`src/rtl/riscv_pkg.sv`:
```
// Shared definitions for the fetch path: widths, defaults and the queue entry layout.
package riscv_pkg;
  localparam int unsigned XLEN            = 32;
  localparam logic [31:0] RESET_PC_DEF    = 32'h0000_0000;
  localparam int unsigned QUEUE_DEPTH_DEF = 4;
  localparam logic [31:0] NOP_INSTR       = 32'h0000_0000;

  typedef struct packed {
    logic [XLEN-1:0] instr;
    logic [XLEN-1:0] pc;
  } fetch_entry_t;

  function automatic logic [XLEN-1:0] pc_align(input logic [XLEN-1:0] a);
    return {a[XLEN-1:2], 2'b00};
  endfunction
endpackage

```
`src/rtl/fetch_queue.sv`:
```
// Show-ahead circular FIFO of {instr, pc} entries; flush wins over push and pop.
module fetch_queue
  import riscv_pkg::*;
#(
  parameter int unsigned DEPTH = QUEUE_DEPTH_DEF,
  localparam int unsigned AW   = $clog2(DEPTH),
  localparam int unsigned CW   = AW + 1
) (
  input  logic         clk,
  input  logic         rst,
  input  logic         i_flush,
  input  logic         i_push,
  input  fetch_entry_t i_push_data,
  input  logic         i_pop,
  output fetch_entry_t o_head,
  output logic         o_valid,
  output logic [CW-1:0] o_count
);

  fetch_entry_t  r_mem [DEPTH];
  logic [AW-1:0] r_wptr;
  logic [AW-1:0] r_rptr;
  logic [CW-1:0] r_count;

  logic w_valid;
  logic w_full;
  logic w_push;
  logic w_pop;

  assign w_valid = (r_count != '0);
  assign w_full  = (r_count == CW'(DEPTH));
  assign w_push  = i_push && !i_flush && !w_full;
  assign w_pop   = i_pop && !i_flush && w_valid;

  // Pointers wrap naturally because DEPTH is a power of two.
  always_ff @(posedge clk or posedge rst) begin
    if (rst) begin
      r_wptr  <= '0;
      r_rptr  <= '0;
      r_count <= '0;
    end else if (i_flush) begin
      r_wptr  <= '0;
      r_rptr  <= '0;
      r_count <= '0;
    end else begin
      if (w_push) r_wptr <= r_wptr + AW'(1);
      if (w_pop)  r_rptr <= r_rptr + AW'(1);
      r_count <= r_count + CW'(w_push) - CW'(w_pop);
    end
  end

  always_ff @(posedge clk) begin
    if (w_push) r_mem[r_wptr] <= i_push_data;
  end

  always_comb begin
    o_head = '{instr: NOP_INSTR, pc: '0};
    if (w_valid) o_head = r_mem[r_rptr];
  end

  assign o_valid = w_valid;
  assign o_count = r_count;

  a_no_push_full: assert property (@(posedge clk) disable iff (rst)
    !(i_push && !i_flush && w_full));

endmodule

```
`src/rtl/fetch_unit.sv`:
```
// Instruction fetch front end: PC sequencing, single-outstanding memory credit and redirect handling.
module fetch_unit
  import riscv_pkg::*;
#(
  parameter logic [31:0] RESET_PC    = RESET_PC_DEF,
  parameter int unsigned QUEUE_DEPTH = QUEUE_DEPTH_DEF
) (
  input  logic            clk,
  input  logic            rst,
  output logic            imem_req,
  output logic [XLEN-1:0] imem_addr,
  input  logic [XLEN-1:0] imem_rdata,
  output logic [XLEN-1:0] instr,
  output logic [XLEN-1:0] instr_pc,
  output logic            instr_valid,
  input  logic            decode_ready,
  input  logic            redirect_valid,
  input  logic [XLEN-1:0] redirect_pc
);

  localparam int unsigned CW = $clog2(QUEUE_DEPTH) + 1;

  logic [XLEN-1:0] r_fetch_pc;
  logic            r_inflight;
  logic [XLEN-1:0] r_inflight_pc;

  logic [CW-1:0]   w_count;
  logic [CW-1:0]   w_credit;
  logic            w_req;
  logic            w_pop;
  logic            w_q_valid;
  fetch_entry_t    w_head;
  fetch_entry_t    w_push_data;

  // The outstanding request reserves a slot, so a push can never hit a full queue.
  assign w_credit = w_count + CW'(r_inflight);
  assign w_req    = !rst && !redirect_valid && (w_credit < CW'(QUEUE_DEPTH));
  assign w_pop    = w_q_valid && decode_ready && !redirect_valid;

  assign w_push_data = '{instr: imem_rdata, pc: r_inflight_pc};

  fetch_queue #(.DEPTH(QUEUE_DEPTH)) u_queue (
    .clk         (clk),
    .rst         (rst),
    .i_flush     (redirect_valid),
    .i_push      (r_inflight),
    .i_push_data (w_push_data),
    .i_pop       (w_pop),
    .o_head      (w_head),
    .o_valid     (w_q_valid),
    .o_count     (w_count)
  );

  always_ff @(posedge clk or posedge rst) begin
    if (rst) begin
      r_fetch_pc    <= RESET_PC;
      r_inflight    <= 1'b0;
      r_inflight_pc <= '0;
    end else begin
      r_inflight <= w_req;
      if (w_req) r_inflight_pc <= r_fetch_pc;
      if (redirect_valid)  r_fetch_pc <= pc_align(redirect_pc);
      else if (w_req)      r_fetch_pc <= r_fetch_pc + 32'd4;
    end
  end

  assign imem_req    = w_req;
  assign imem_addr   = w_req ? r_fetch_pc : '0;
  assign instr       = w_head.instr;
  assign instr_pc    = w_head.pc;
  assign instr_valid = w_q_valid;

endmodule

```
`config.mk`:
```
export PLATFORM = asap7
export DESIGN_NAME = fetch_unit
export DESIGN_NICKNAME = d
export VERILOG_FILES = /design/src/rtl/riscv_pkg.sv /design/src/rtl/fetch_queue.sv /design/src/rtl/fetch_unit.sv
export SDC_FILE = /design/constraint.sdc
export NUM_CORES = 1
export LEC_CHECK = 0
export ABC_AREA = 0
export BUFFER_PORTS_ARGS = -buffer_cell BUFx2_ASAP7_75t_R
export CAP_MARGIN = 20
export CORE_MARGIN = 1
export CORE_UTILIZATION = 40
export CORNER = BC
export DETAILED_ROUTE_END_ITERATION = 8
export MAX_ROUTING_LAYER = M5
export PLACE_DENSITY = 0.58
export RECOVER_POWER = 100
export SLEW_MARGIN = 20
export SYNTH_ARGS = -nofsm -noshare
export SYNTH_HDL_FRONTEND = slang
export SYNTH_SLANG_ARGS = --single-unit
```
`constraint.sdc`:
```
# times in ps, capacitances in fF
create_clock -name clk -period 230 [get_ports clk]
set_input_delay 0 -clock clk [delete_from_list [all_inputs] [get_ports clk]]
set_output_delay 0 -clock clk [all_outputs]
set_load 5 [all_outputs]
```
Yosys cells after proc, flatten, opt, wreduce, memory -nomap -nowiden:

Memory sizes are Yosys's and may differ from the RTL's.
Cells that the tools add are included.

* RAM bits: 256
* word-level logic and storage cells: 41
* register bits: 72
* memories: 1
* input port bits: 68

Memory list
* u_queue.r_mem: depth 4, width 64, read ports 1, clocked after memory_dff 0, wr ports 1, RTL line fetch_queue.sv:20 `fetch_entry_t r_mem [DEPTH];`

* reduce and logical (&&, ||, !) cells: 15
* magnitude comparators: 1
* mux-type cells: 11
* equality and inequality tests: 1
* add/subtract/negate cells: 6

Operator list (number)
* $mux 32: 3
* $mux 64: 1
* $add 32x3->32 const B: 1
* $logic_and 1x1->1: 8
* $mux 2: 4
* $add 3x1->3: 2
* $reduce_bool 2->1: 3
* $add 2x1->2 const B: 2
* $eq 3x3->1 const B: 1
* $logic_not 1->1: 3
* $lt 3x3->1 const B: 1
* $mux 3: 1
* $reduce_bool 3->1: 1
* $sub 3x1->3: 1
* $mux 1: 2

Logic depth before layout (Yosys ltp):

Gate-level depths: netlist of run 1.

* depth in word-level cells: 7
* depth in mapped cells: 9
* gate-level depth less buffers: 8

Cells and area by module:

A second synthesis of run 1 with hierarchy kept.

* cell total of the unflattened synthesis: 1795
* area total of the unflattened synthesis: 237.975 µm²

Modules (own cells, without submodules)
* fetch_queue: seq. area each 77.303 µm², times used 1, cells an instance 1400, area an instance 185.399 µm²
* fetch_unit: seq. area each 23.124 µm², times used 1, cells an instance 395, area an instance 52.575 µm²

Least setup slack after synthesis of run 1:

Ideal clock, no wire load.

* path type: input to register
* start point: in rst
* end point: reg r_fetch_pc[9]
* required time: 215.3 ps
* path buffers: 0
* arrival time: 227.2 ps
* path slack: -11.9 ps
* cell stages on the path: 4
* cells stage by stage: INVx1 > AND3x1 > XNOR2x2 > AO21x1

* longest elaborated chain between the ends: 4

RTL lines
* start: declaration: RTL line fetch_unit.sv:9 `input logic rst,`
* $logic_not 1->1 (no line)
* $logic_and 1x1->1 (2 in a row): RTL line fetch_unit.sv:37 `assign w_req = !rst && !redirect_valid && (w_credit < CW'(QUEUE_DEPTH));`
* $reduce_bool 2->1 (no line)
* end signal: assignment: RTL line fetch_unit.sv:62 `if (redirect_valid) r_fetch_pc <= pc_align(redirect_pc);`
* end signal: assignment: RTL line fetch_unit.sv:63 `else if (w_req) r_fetch_pc <= r_fetch_pc + 32'd4;`
* end: declaration: RTL line fetch_unit.sv:23 `logic [XLEN-1:0] r_fetch_pc;`

No other way between the ends.
A chain may end at the register's enable or synchronous reset.

Final worst setup path of run 1:

* start point: reg u_queue.r_rptr[0]
* end point: out instr[1]

* longest elaborated chain between the ends: 2

RTL lines
* start: declaration: RTL line fetch_queue.sv:22 `logic [AW-1:0] r_rptr;`
* start signal: assignment: RTL line fetch_queue.sv:47 `if (w_pop) r_rptr <= r_rptr + AW'(1);`
* $mem_v2 4x64
* $mux 64: RTL line fetch_queue.sv:58 `if (w_valid) o_head = r_mem[r_rptr];`
* end: declaration: RTL line fetch_unit.sv:13 `output logic [XLEN-1:0] instr,`

No other way between the ends.

==> results.cfg, run 1 <==
[yosys]
yosys-top-cells-count = DFFHQNx1 (248), NAND2x1 (207), AO21x1 (154), INVx1 (153), OA21x2 (145)
yosysWarnings = 1
synth_cells = 1684
syn_avg_cell_area_sq_um = 0.131
syn_area_sq_um = 221
ys_ff_latch = 316
yosysMostFrequentCell = DFFHQNx1
synth_ff_type = DFFHQNx1
yosys-top-cells-area = DFFHQNx1 (33%), DFFASRHQNx1 (12%), NAND2x1 (8.2%), OA21x2 (6.7%), OA211x2 (6.6%)
synth_seq_area_share_pct = 44.4
synthArstFlopShare_pct = 21.5
synth_top_area_share_pct = 32.7
yosysTopAreaCell = DFFHQNx1
synthDistinctLibCells = 39

[drt]
routed_via_density = 6.99
first_iter_violations = 350
drt.antenna.violating_nets = 0
wl_per_cell_um = 2.25
dr_total_vias = 17000
routed_wl_um = 5480
drc = 0
first_pass_iters = 4

[power_and_ir_drop]
clockPowerShare_pct = 16.7
combPwrFrac_pct = 48.1
p_int_mw = 6.56
p_leak_nw = 197
p_per_area_mw_per_mm2 = 34900
power_mw = 10.0
swShare_pct = 34.5
p_seq_share_pct = 35.2
peakVddDrop_uv = 9490
switchingPower_mw = 3.46

[grt]
grt_overflow = 0
m2_usage_pct = 22.4
first_global_vias = 15700
grt_use_m4_pct = 1.59
grt_pass1_wl_um = 8100
grt_use_m3_pct = 20.5
grt_start_max_net_pins = 69
grt_busiest_layer = M2
grt_usage_pct = 12.5

[clocking]
clkTransAtPathRegs_ps = 14
cts_max_level = 1
cts-root-buf = BUFx8
clk_path_buf_depth = 3
cts.sinks = 316
numCtsBuffers = 18
clock_latency_ps = 68
cts_tree = done

[final_layout]
final_layout_size_suffix_gt1_share_pct = 49.2
nFillCells = 2713
syn2layout_area_growth_pct = 30.0
multi_input_area_sq_um = 109
fin_util_pct = 52.8
diodes = 0
final_area_sq_um = 287
fin_nets = 2320
regArea_sq_um = 98.1

[job]
cap_violations = 0

[setup_path]
path_class = flop to primary output
crit_path_end_kind = primary output
path_cells = BUFx10 > BUFx12f > BUFx12f > NAND2x1 > OA211x2 > OA21x2 > BUFx6f
crit_arrival_ps = 248
critPathMaxFanout = 8
worst_path_most_repeated_cell = BUFx12f
worstPathRequired_ps = 230
crit_path_top_delay_cell = DFFASRHQNx1
startpoint_type = flop
cpPeakStageDelay_ps = 51

[die]
coreArea_sq_um = 544
ioPinCount = 166
initial_utilization_pct = 40.6
fp.dieArea_sq_um = 650
die_h_um = 25.5
die_w_um = 25.5
rows = 86

[timing]
finClkSkew_ps = 7.26
whs_ps = 3.09
fmax_mhz = 4030
drv_slew = 0
rsz0062_at_grt = yes
worst_slack_ps = -18.0
worst_pin_slew_ps = 222
period_share_pct = 108
maxSlewHeadroom_pct = 30.6
final-setup-viol-count = 176
finalHoldViolations = 0
period_minus_slack_ps = 248

[placed_design]
dpl_cell_area_sq_um = 239
preCtsSetupSlack_ps = 0.888
routabilityCongestion = 0.584
port_buffers = 159
dp_hpwl_um = 3220

[status]
outcome = complete, but fails checks
violations = negative setup slack

[hold_path]
hold_class = input port to flop
==> cells in the final DEF (no fill, tap or decap), types with 3 or more instances in the layout <==
master / instances
AND2x2: 135
AND3x1: 31
AND3x4: 9
AO21x1: 154
AO221x1: 8
AO32x1: 14
AOI211x1: 3
AOI21x1: 73
BUFx10: 3
BUFx12f: 19
BUFx16f: 17
BUFx2: 395
BUFx24: 3
BUFx3: 84
BUFx4: 3
BUFx4f: 12
BUFx6f: 93
BUFx8: 4
DFFASRHQNx1: 68
DFFHQNx1: 248
INVx1: 154
INVx3: 4
NAND2x1: 191
NAND2x2: 17
NOR2x1: 80
NOR2x2: 13
NOR3x1: 6
OA211x2: 125
OA21x2: 145
OAI21x1: 3
OR2x2: 9
OR3x1: 20
OR4x1: 13
OR5x1: 4
TIEHIx1: 68
TIELOx1: 4
XNOR2x2: 7
XOR2x2: 4
==> cell families (layout without fill, tap and decap cells) <==
group           after synthesis  count (layout)  share of synthesized area (%)
flops                       316             316                           44.4
simple gates                533             533                           21.6
fa+ha+maj                     1               1                         0.0924
compound gates              532             532                           25.4
xor+xnor                     11              11                          0.799
other cells                   2              72                         0.0396
buf+inv                     289             797                           7.75
==> timing repair <==
item / CTS / global route
setup buffers: 22 / 20
setup endpoints to repair: 95 / 192
gates cloned: 9 / 18
pin swaps: 3 / 35
hold buffers: 306 / 0
hold endpoints to repair: 232 / 0
resized for setup: 190 / 192
==> metrics by stage <==
step	setup TNS (ps)	instances
floorplan	0	1754
global placement	0	2030
detailed placement	0	2030
CTS	-1175	2398
global route	-3208	2434
finish	-1568	2434
==> final timing paths <==
path	startpoint	endpoint	slack, ps	cells after the start
hold / removal	redirect_pc[23]	r_fetch_pc[23]	3	7
hold reg to reg	u_queue.r_mem[0][19]	u_queue.r_mem[0][19]	36	1
setup reg to reg	u_queue.o_count[1]	u_queue.r_mem[0][48]	-17	8
setup / recovery	u_queue.r_rptr[0]	instr[1]	-18	7
max in group asynchronous	rst	r_inflight_pc[24]	152	5
min in group asynchronous	rst	r_fetch_pc[9]	32	5
==> final cells by class <==
class	instances	area share, %
Multi-Input combinational cell	1077	37.8
Sequential cell	316	34.2
Timing Repair Buffer	611	20.1
Clock buffer	25	2.52
Inverter	154	2.37
Tap cell	172	1.75
Tie cell	72	1.10
Clock inverter	6	0.173
Timing Repair inverter	1	0.0152
==> worst max-delay path, delay by kind of cell (launching register included) <==
family / cells / cell delay [ps]
simple gates: 1 / 7
flops: 1 / 51
compound gates: 2 / 43
buf+inv: 4 / 68
==> state kept, by name, summed over array words and instances (netlist names) <==
register / flops
u_queue.r_wptr: 2
u_queue.r_rptr: 2
r_fetch_pc: 30
u_queue.o_count: 3
u_queue.r_mem: 248
r_inflight: 1
r_inflight_pc: 30
==> layer usage <==
layer	part of all wire [%]	up-vias	wire, um
M7	0	-	0
M6	0	0	0
M5	2.2	0	119
M4	7.4	116	404
M3	50	837	2750
M2	40	9402	2200
M1	-	6653	-
==> power groups by stage <==
stage,clock network [mW],registers (mW),logic [mW]
after floorplan,0,3.52,3.01
after detailed placement,0,3.59,3.71
after global placement,0,3.59,3.69
after CTS,1.69,3.52,4.26
after global routing,1.75,3.56,5.01
final,1.67,3.53,4.83
Note: power is estimated with default switching activity, not from simulation.
==> run 2: changes to the inputs <==
- CORE_MARGIN: 1 -> 1.2
- PLACE_DENSITY: 0.58 -> 0.56
- clock period: 230 -> 270 ps (I/O delays scaled with it)
==> run 2 against run 1 <==
  * Non-clock buffer count down 46
  * Power down 22%
  * The flow still finishes with violations (negative setup slack)
  * Cell area is 5.3% lower
  * Sequential share of layout area increased by 1.9 points
  * Critical endpoint is now instr_pc[29]
  * Critical path type unchanged
  * Via count is 3.5% lower
  * Count of clock-buffer cells in the layout rose by 1
  * Sequential power is 15% lower
==> results.cfg, run 2 (synthesis results as in run 1) <==
[setup_path]
r2r_slack_ps = 20
timing.rr.end = r_fetch_pc[22]
path_class = flop to primary output
r2r_cells = 6
r2r_start = r_fetch_pc[2]
critPathMaxFanout = 54
worstPathRequired_ps = 270
crit_path_top_delay_cell = DFFASRHQNx1
path_cells = BUFx6f > BUFx12f > NAND2x1 > OA211x2 > OA21x2 > BUFx2
crit_path_end_kind = primary output
cpPeakStageDelay_ps = 59
crit_arrival_ps = 271
startpoint_type = flop

[drt]
first_pass_iters = 6
dr_total_vias = 16400
first_iter_violations = 367
drc = 0
wl_per_cell_um = 2.15
routed_wl_um = 5130
routed_via_density = 6.87
drt.antenna.violating_nets = 0

[clocking]
cts_max_level = 1
cts.sinks = 316
cts-root-buf = BUFx8
clock_latency_ps = 67
numCtsBuffers = 18
clk_path_buf_depth = 3
clkTransAtPathRegs_ps = 18
cts_tree = done

[final_layout]
largest_reg_flops = 248
final_common_cell = BUFx2
diodes = 0
final_layout_size_suffix_gt1_share_pct = 47.2
largest_register = u_queue.r_mem
reg_top3 = u_queue.r_mem (248), r_fetch_pc (30), r_inflight_pc (30)
mostFrequentLayoutCells = BUFx2 (507), DFFHQNx1 (248), NAND2x1 (194), AO21x1 (154), INVx1 (152)
fin_nets = 2273
syn2layout_area_growth_pct = 23.1

[timing]
final-setup-viol-count = 1
finalHoldViolations = 0
worst_slack_ps = -1.04
worst_pin_slew_ps = 239
finClkSkew_ps = 6.23
fmax_mhz = 3690
period_share_pct = 100
period_minus_slack_ps = 271
maxSlewHeadroom_pct = 25.2
drv_slew = 0
whs_ps = 3.73
fin_setup_tns_ps = -1.04

[power_and_ir_drop]
peakVddDrop_uv = 8150
p_leak_nw = 175
p_per_area_mw_per_mm2 = 28900
power_mw = 7.86

[die]
coreArea_sq_um = 544
die_h_um = 25.9
die_w_um = 25.9
initial_utilization_pct = 40.6
fp.dieArea_sq_um = 671
ioPinCount = 166
rows = 86

[placed_design]
routabilityCongestion = 0.587
dp_hpwl_um = 3110
port_buffers = 159

[grt]
m2_usage_pct = 21.7
grt_use_m3_pct = 18.8
grt_overflow = 0
grt_usage_pct = 11.7
grt_use_m4_pct = 1.69
first_global_vias = 15300
grt_busiest_layer = M2
grt_pass1_wl_um = 7950
grt_start_max_net_pins = 109

[hold_path]
holdPathEnd = r_fetch_pc[19]
min_path_cells = 7
hold_class = input port to flop
min_from = redirect_pc[19]

[job]
cap_violations = 0

[status]
outcome = complete, but fails checks
violations = negative setup slack
run 2: timing repair:
item                                   CTS  global route
setup buffers                            6             5
endpoints found under the hold margin  237             0
hold buffers                           345             0
pin swaps                                1            24
gates cloned                             0             2
setup endpoints to repair               73            64
gates resized for setup                  2            21
run 2: metrics by stage:
stage / cells / setup WS (ps) / utilization (%) / instance area (sq um)
global route: 2388 / -0.498 / 50.0 / 272
CTS: 2381 / 0.732 / 49.6 / 270
finish: 2388 / -1.04 / 50.0 / 272
detailed placement: 1998 / 28.5 / 43.4 / 236
floorplan: 1754 / 28.1 / - / 224
global placement: 1998 / 29.1 / 43.4 / 236
run 2: cell type report:
type	instances	area [sq um]
tie cells	72	3.15
clock buffers	26	7.30
well taps	172	5.02
repair buffers	565	44.5
multi-input cells	1077	107
clock inverters	6	0.539
flip-flops and latches	316	98.1
inverters	154	6.79
fillers	2858	272
run 2: power breakdown:
group | leakage [nW] | total [mW] | internal (mW) | switching [mW]
combinational | 122 | 3.42 | 1.72 | 1.70
clock | 7.67 | 1.44 | 0.776 | 0.660
sequential | 45.1 | 3.00 | 2.58 | 0.421
run 2: worst max-delay path by stage:
stage / slack (ps) / startpoint / endpoint / cells after the start
after floorplan: 28 / rst / r_fetch_pc[9] / 4
after global placement: 29 / u_queue.o_count[0] / u_queue.o_count[2] / 8
after detailed placement: 28 / u_queue.o_count[0] / u_queue.o_count[2] / 8
after CTS: 0.7 / u_queue.r_rptr[1] / instr_pc[10] / 5
after global routing: -0.5 / u_queue.r_rptr[0] / instr_pc[23] / 6
final: -1 / u_queue.r_rptr[0] / instr_pc[29] / 6
run 2: routing by layer:
metal  vias to the layer above  wire, um
M2                        9048      2170
M3                         688      2510
M4                         114       338
M6                           0         0
M5                           0       107
M7                           -         0
M1                        6560         -
run 2: critical path: cells and delay by family, from the launching register on:
family | cells | cell delay [ps]
AO/OA/AOI/OAI | 2 | 37
buffers and inverters | 3 | 66
flip-flops | 1 | 59
AND/OR/NAND/NOR | 1 | 19
==> run 3: changes to the inputs <==
- CTS_BUF_LIST: unset -> BUFx4_ASAP7_75t_R
- SKIP_LAST_GASP: unset -> 1
==> run 3 against run 2 <==
  * The flow now finishes without violations
  * Sequential power hardly changed
  * Sequential share of layout area shrank 1.7 points
  * Cell area is 4.8% higher
  * Maximum frequency up 1.3%
  * Register-to-register slack lost 12 ps
  * Combinational power increased by 13%
  * Clock power hardly changed
  * Largest cell class unchanged
==> results.cfg, run 3 (synthesis results as in run 1) <==
[final_layout]
syn2layout_area_growth_pct = 29.0
final_cells = 2533
final_area_sq_um = 285
final_common_cell = BUFx2
mostFrequentLayoutCells = BUFx2 (534), DFFHQNx1 (248), NAND2x1 (184), INVx1 (157), AO21x1 (154)
largest_reg_flops = 248
final_layout_size_suffix_gt1_share_pct = 50.7
reg_top3 = u_queue.r_mem (248), r_fetch_pc (30), r_inflight_pc (30)
largest_register = u_queue.r_mem
diodes = 0
nFillCells = 2870
fin_nets = 2389
fin_util_pct = 52.4

[power_and_ir_drop]
swShare_pct = 34.8
switchingPower_mw = 2.90
combPwrFrac_pct = 46.4
clockPowerShare_pct = 17.3
p_seq_share_pct = 36.3
p_per_area_mw_per_mm2 = 29200
power_mw = 8.32
p_int_mw = 5.42
peakVddDrop_uv = 8590
p_leak_nw = 188

[drt]
routed_wl_um = 5480
drc = 0
first_iter_violations = 412
dr_total_vias = 17200
drt.antenna.violating_nets = 0
wl_per_cell_um = 2.16
first_pass_iters = 4
routed_via_density = 6.80

[die]
coreArea_sq_um = 544
initial_utilization_pct = 40.6
die_w_um = 25.9
die_h_um = 25.9
fp.dieArea_sq_um = 671
rows = 86
ioPinCount = 166

[placed_design]
port_buffers = 159
dp.cells = 1998
preCtsSetupSlack_ps = 28.5
routabilityCongestion = 0.587
dpl_cell_area_sq_um = 236
dp_hpwl_um = 3110

[clocking]
cts_max_level = 2
cts.sinks = 316
clk_path_buf_depth = 3
clkTransAtPathRegs_ps = 14
cts_tree = done
numCtsBuffers = 56
cts-root-buf = BUFx4
clock_latency_ps = 77

[timing]
finClkSkew_ps = 5.30
worst_slack_ps = 2.55
final-setup-viol-count = 0
finalHoldViolations = 0
whs_ps = 6.63
fin_setup_tns_ps = 0
period_share_pct = 99.1
drv_slew = 0
fmax_mhz = 3740
rsz0062_at_grt = yes
period_minus_slack_ps = 267
worst_pin_slew_ps = 150
maxSlewHeadroom_pct = 53.2

[setup_path]
path_class = flop to primary output
crit_arrival_ps = 267
startpoint_type = flop
worstPathRequired_ps = 270
critPathMaxFanout = 7
crit_path_end_kind = primary output

[grt]
grt_overflow = 0
grt_usage_pct = 12.1
grt_start_max_net_pins = 109
grt_pass1_wl_um = 8210
first_global_vias = 16000

[job]
cap_violations = 0

[status]
outcome = complete, no violations

[hold_path]
hold_class = input port to flop
run 3: cell count changes in the layout (fill, tap and decap cells not counted), sizes merged:
cell	previous run	this run
BUF	591	731
INV	160	165
run 3: metal layers:
layer | global-route usage [%] | vias to the layer above | wire [um]
M2 | 22.0 | 9424 | 2270
M3 | 19.1 | 809 | 2650
M7 | - | - | 0
M6 | - | 0 | 0
M4 | 2.36 | 160 | 422
M1 | - | 6821 | -
M5 | 1.93 | 0 | 144
run 3: path summary, 6_finish.rpt:
check	from	to	slack [ps]	cells past startpoint
max	u_queue.r_rptr[0]	instr_pc[20]	3	7
min	redirect_pc[4]	r_fetch_pc[4]	7	8
max reg2reg	u_queue.o_count[0]	u_queue.r_mem[2][56]	8	8
min reg2reg	u_queue.r_mem[0][3]	u_queue.r_mem[0][3]	37	1
max in group asynchronous	rst	r_inflight_pc[12]	140	9
min in group asynchronous	rst	r_fetch_pc[15]	28	8
run 3: final cells by class:
| type | count | area [sq um] | area share, % |
|---|---|---|---|
| clock buffers | 88 | 8.98 | 3.15 |
| clock inverters | 11 | 0.598 | 0.210 |
| inverters | 154 | 6.79 | 2.38 |
| multi-input cells | 1077 | 107 | 37.6 |
| flip-flops and latches | 316 | 98.1 | 34.4 |
| well taps | 172 | 5.02 | 1.76 |
| tie cells | 72 | 3.15 | 1.10 |
| repair buffers | 643 | 55.3 | 19.4 |
run 3: critical path, cell delays in order (launching register included):
cell	delay [ps]
DFFASRHQNx1	58
BUFx6f	22
BUFx16f	17
BUFx12f	18
NAND2x2	6
OA211x2	26
OA21x2	20
BUFx6f	15
run 3: repair_timing:
item                                    in CTS  in global routing
hold endpoints to repair                   260                 32
endpoints found under the setup margin      94                 69
cloned                                       0                 17
resized for setup                           15                170
setup buffers                                8                  8
pin swaps                                    2                 58
hold buffers                               399                  3
run 3: power by group through the flow:
stage | clock network (mW) | logic, mW | registers, mW
finish | 1.44 | 3.86 | 3.02
global route | 1.53 | 4.01 | 3.05
CTS | 1.46 | 3.39 | 3.00
detailed placement | 0 | 3.15 | 3.06
global placement | 0 | 3.13 | 3.06
floorplan | 0 | 2.57 | 3.00
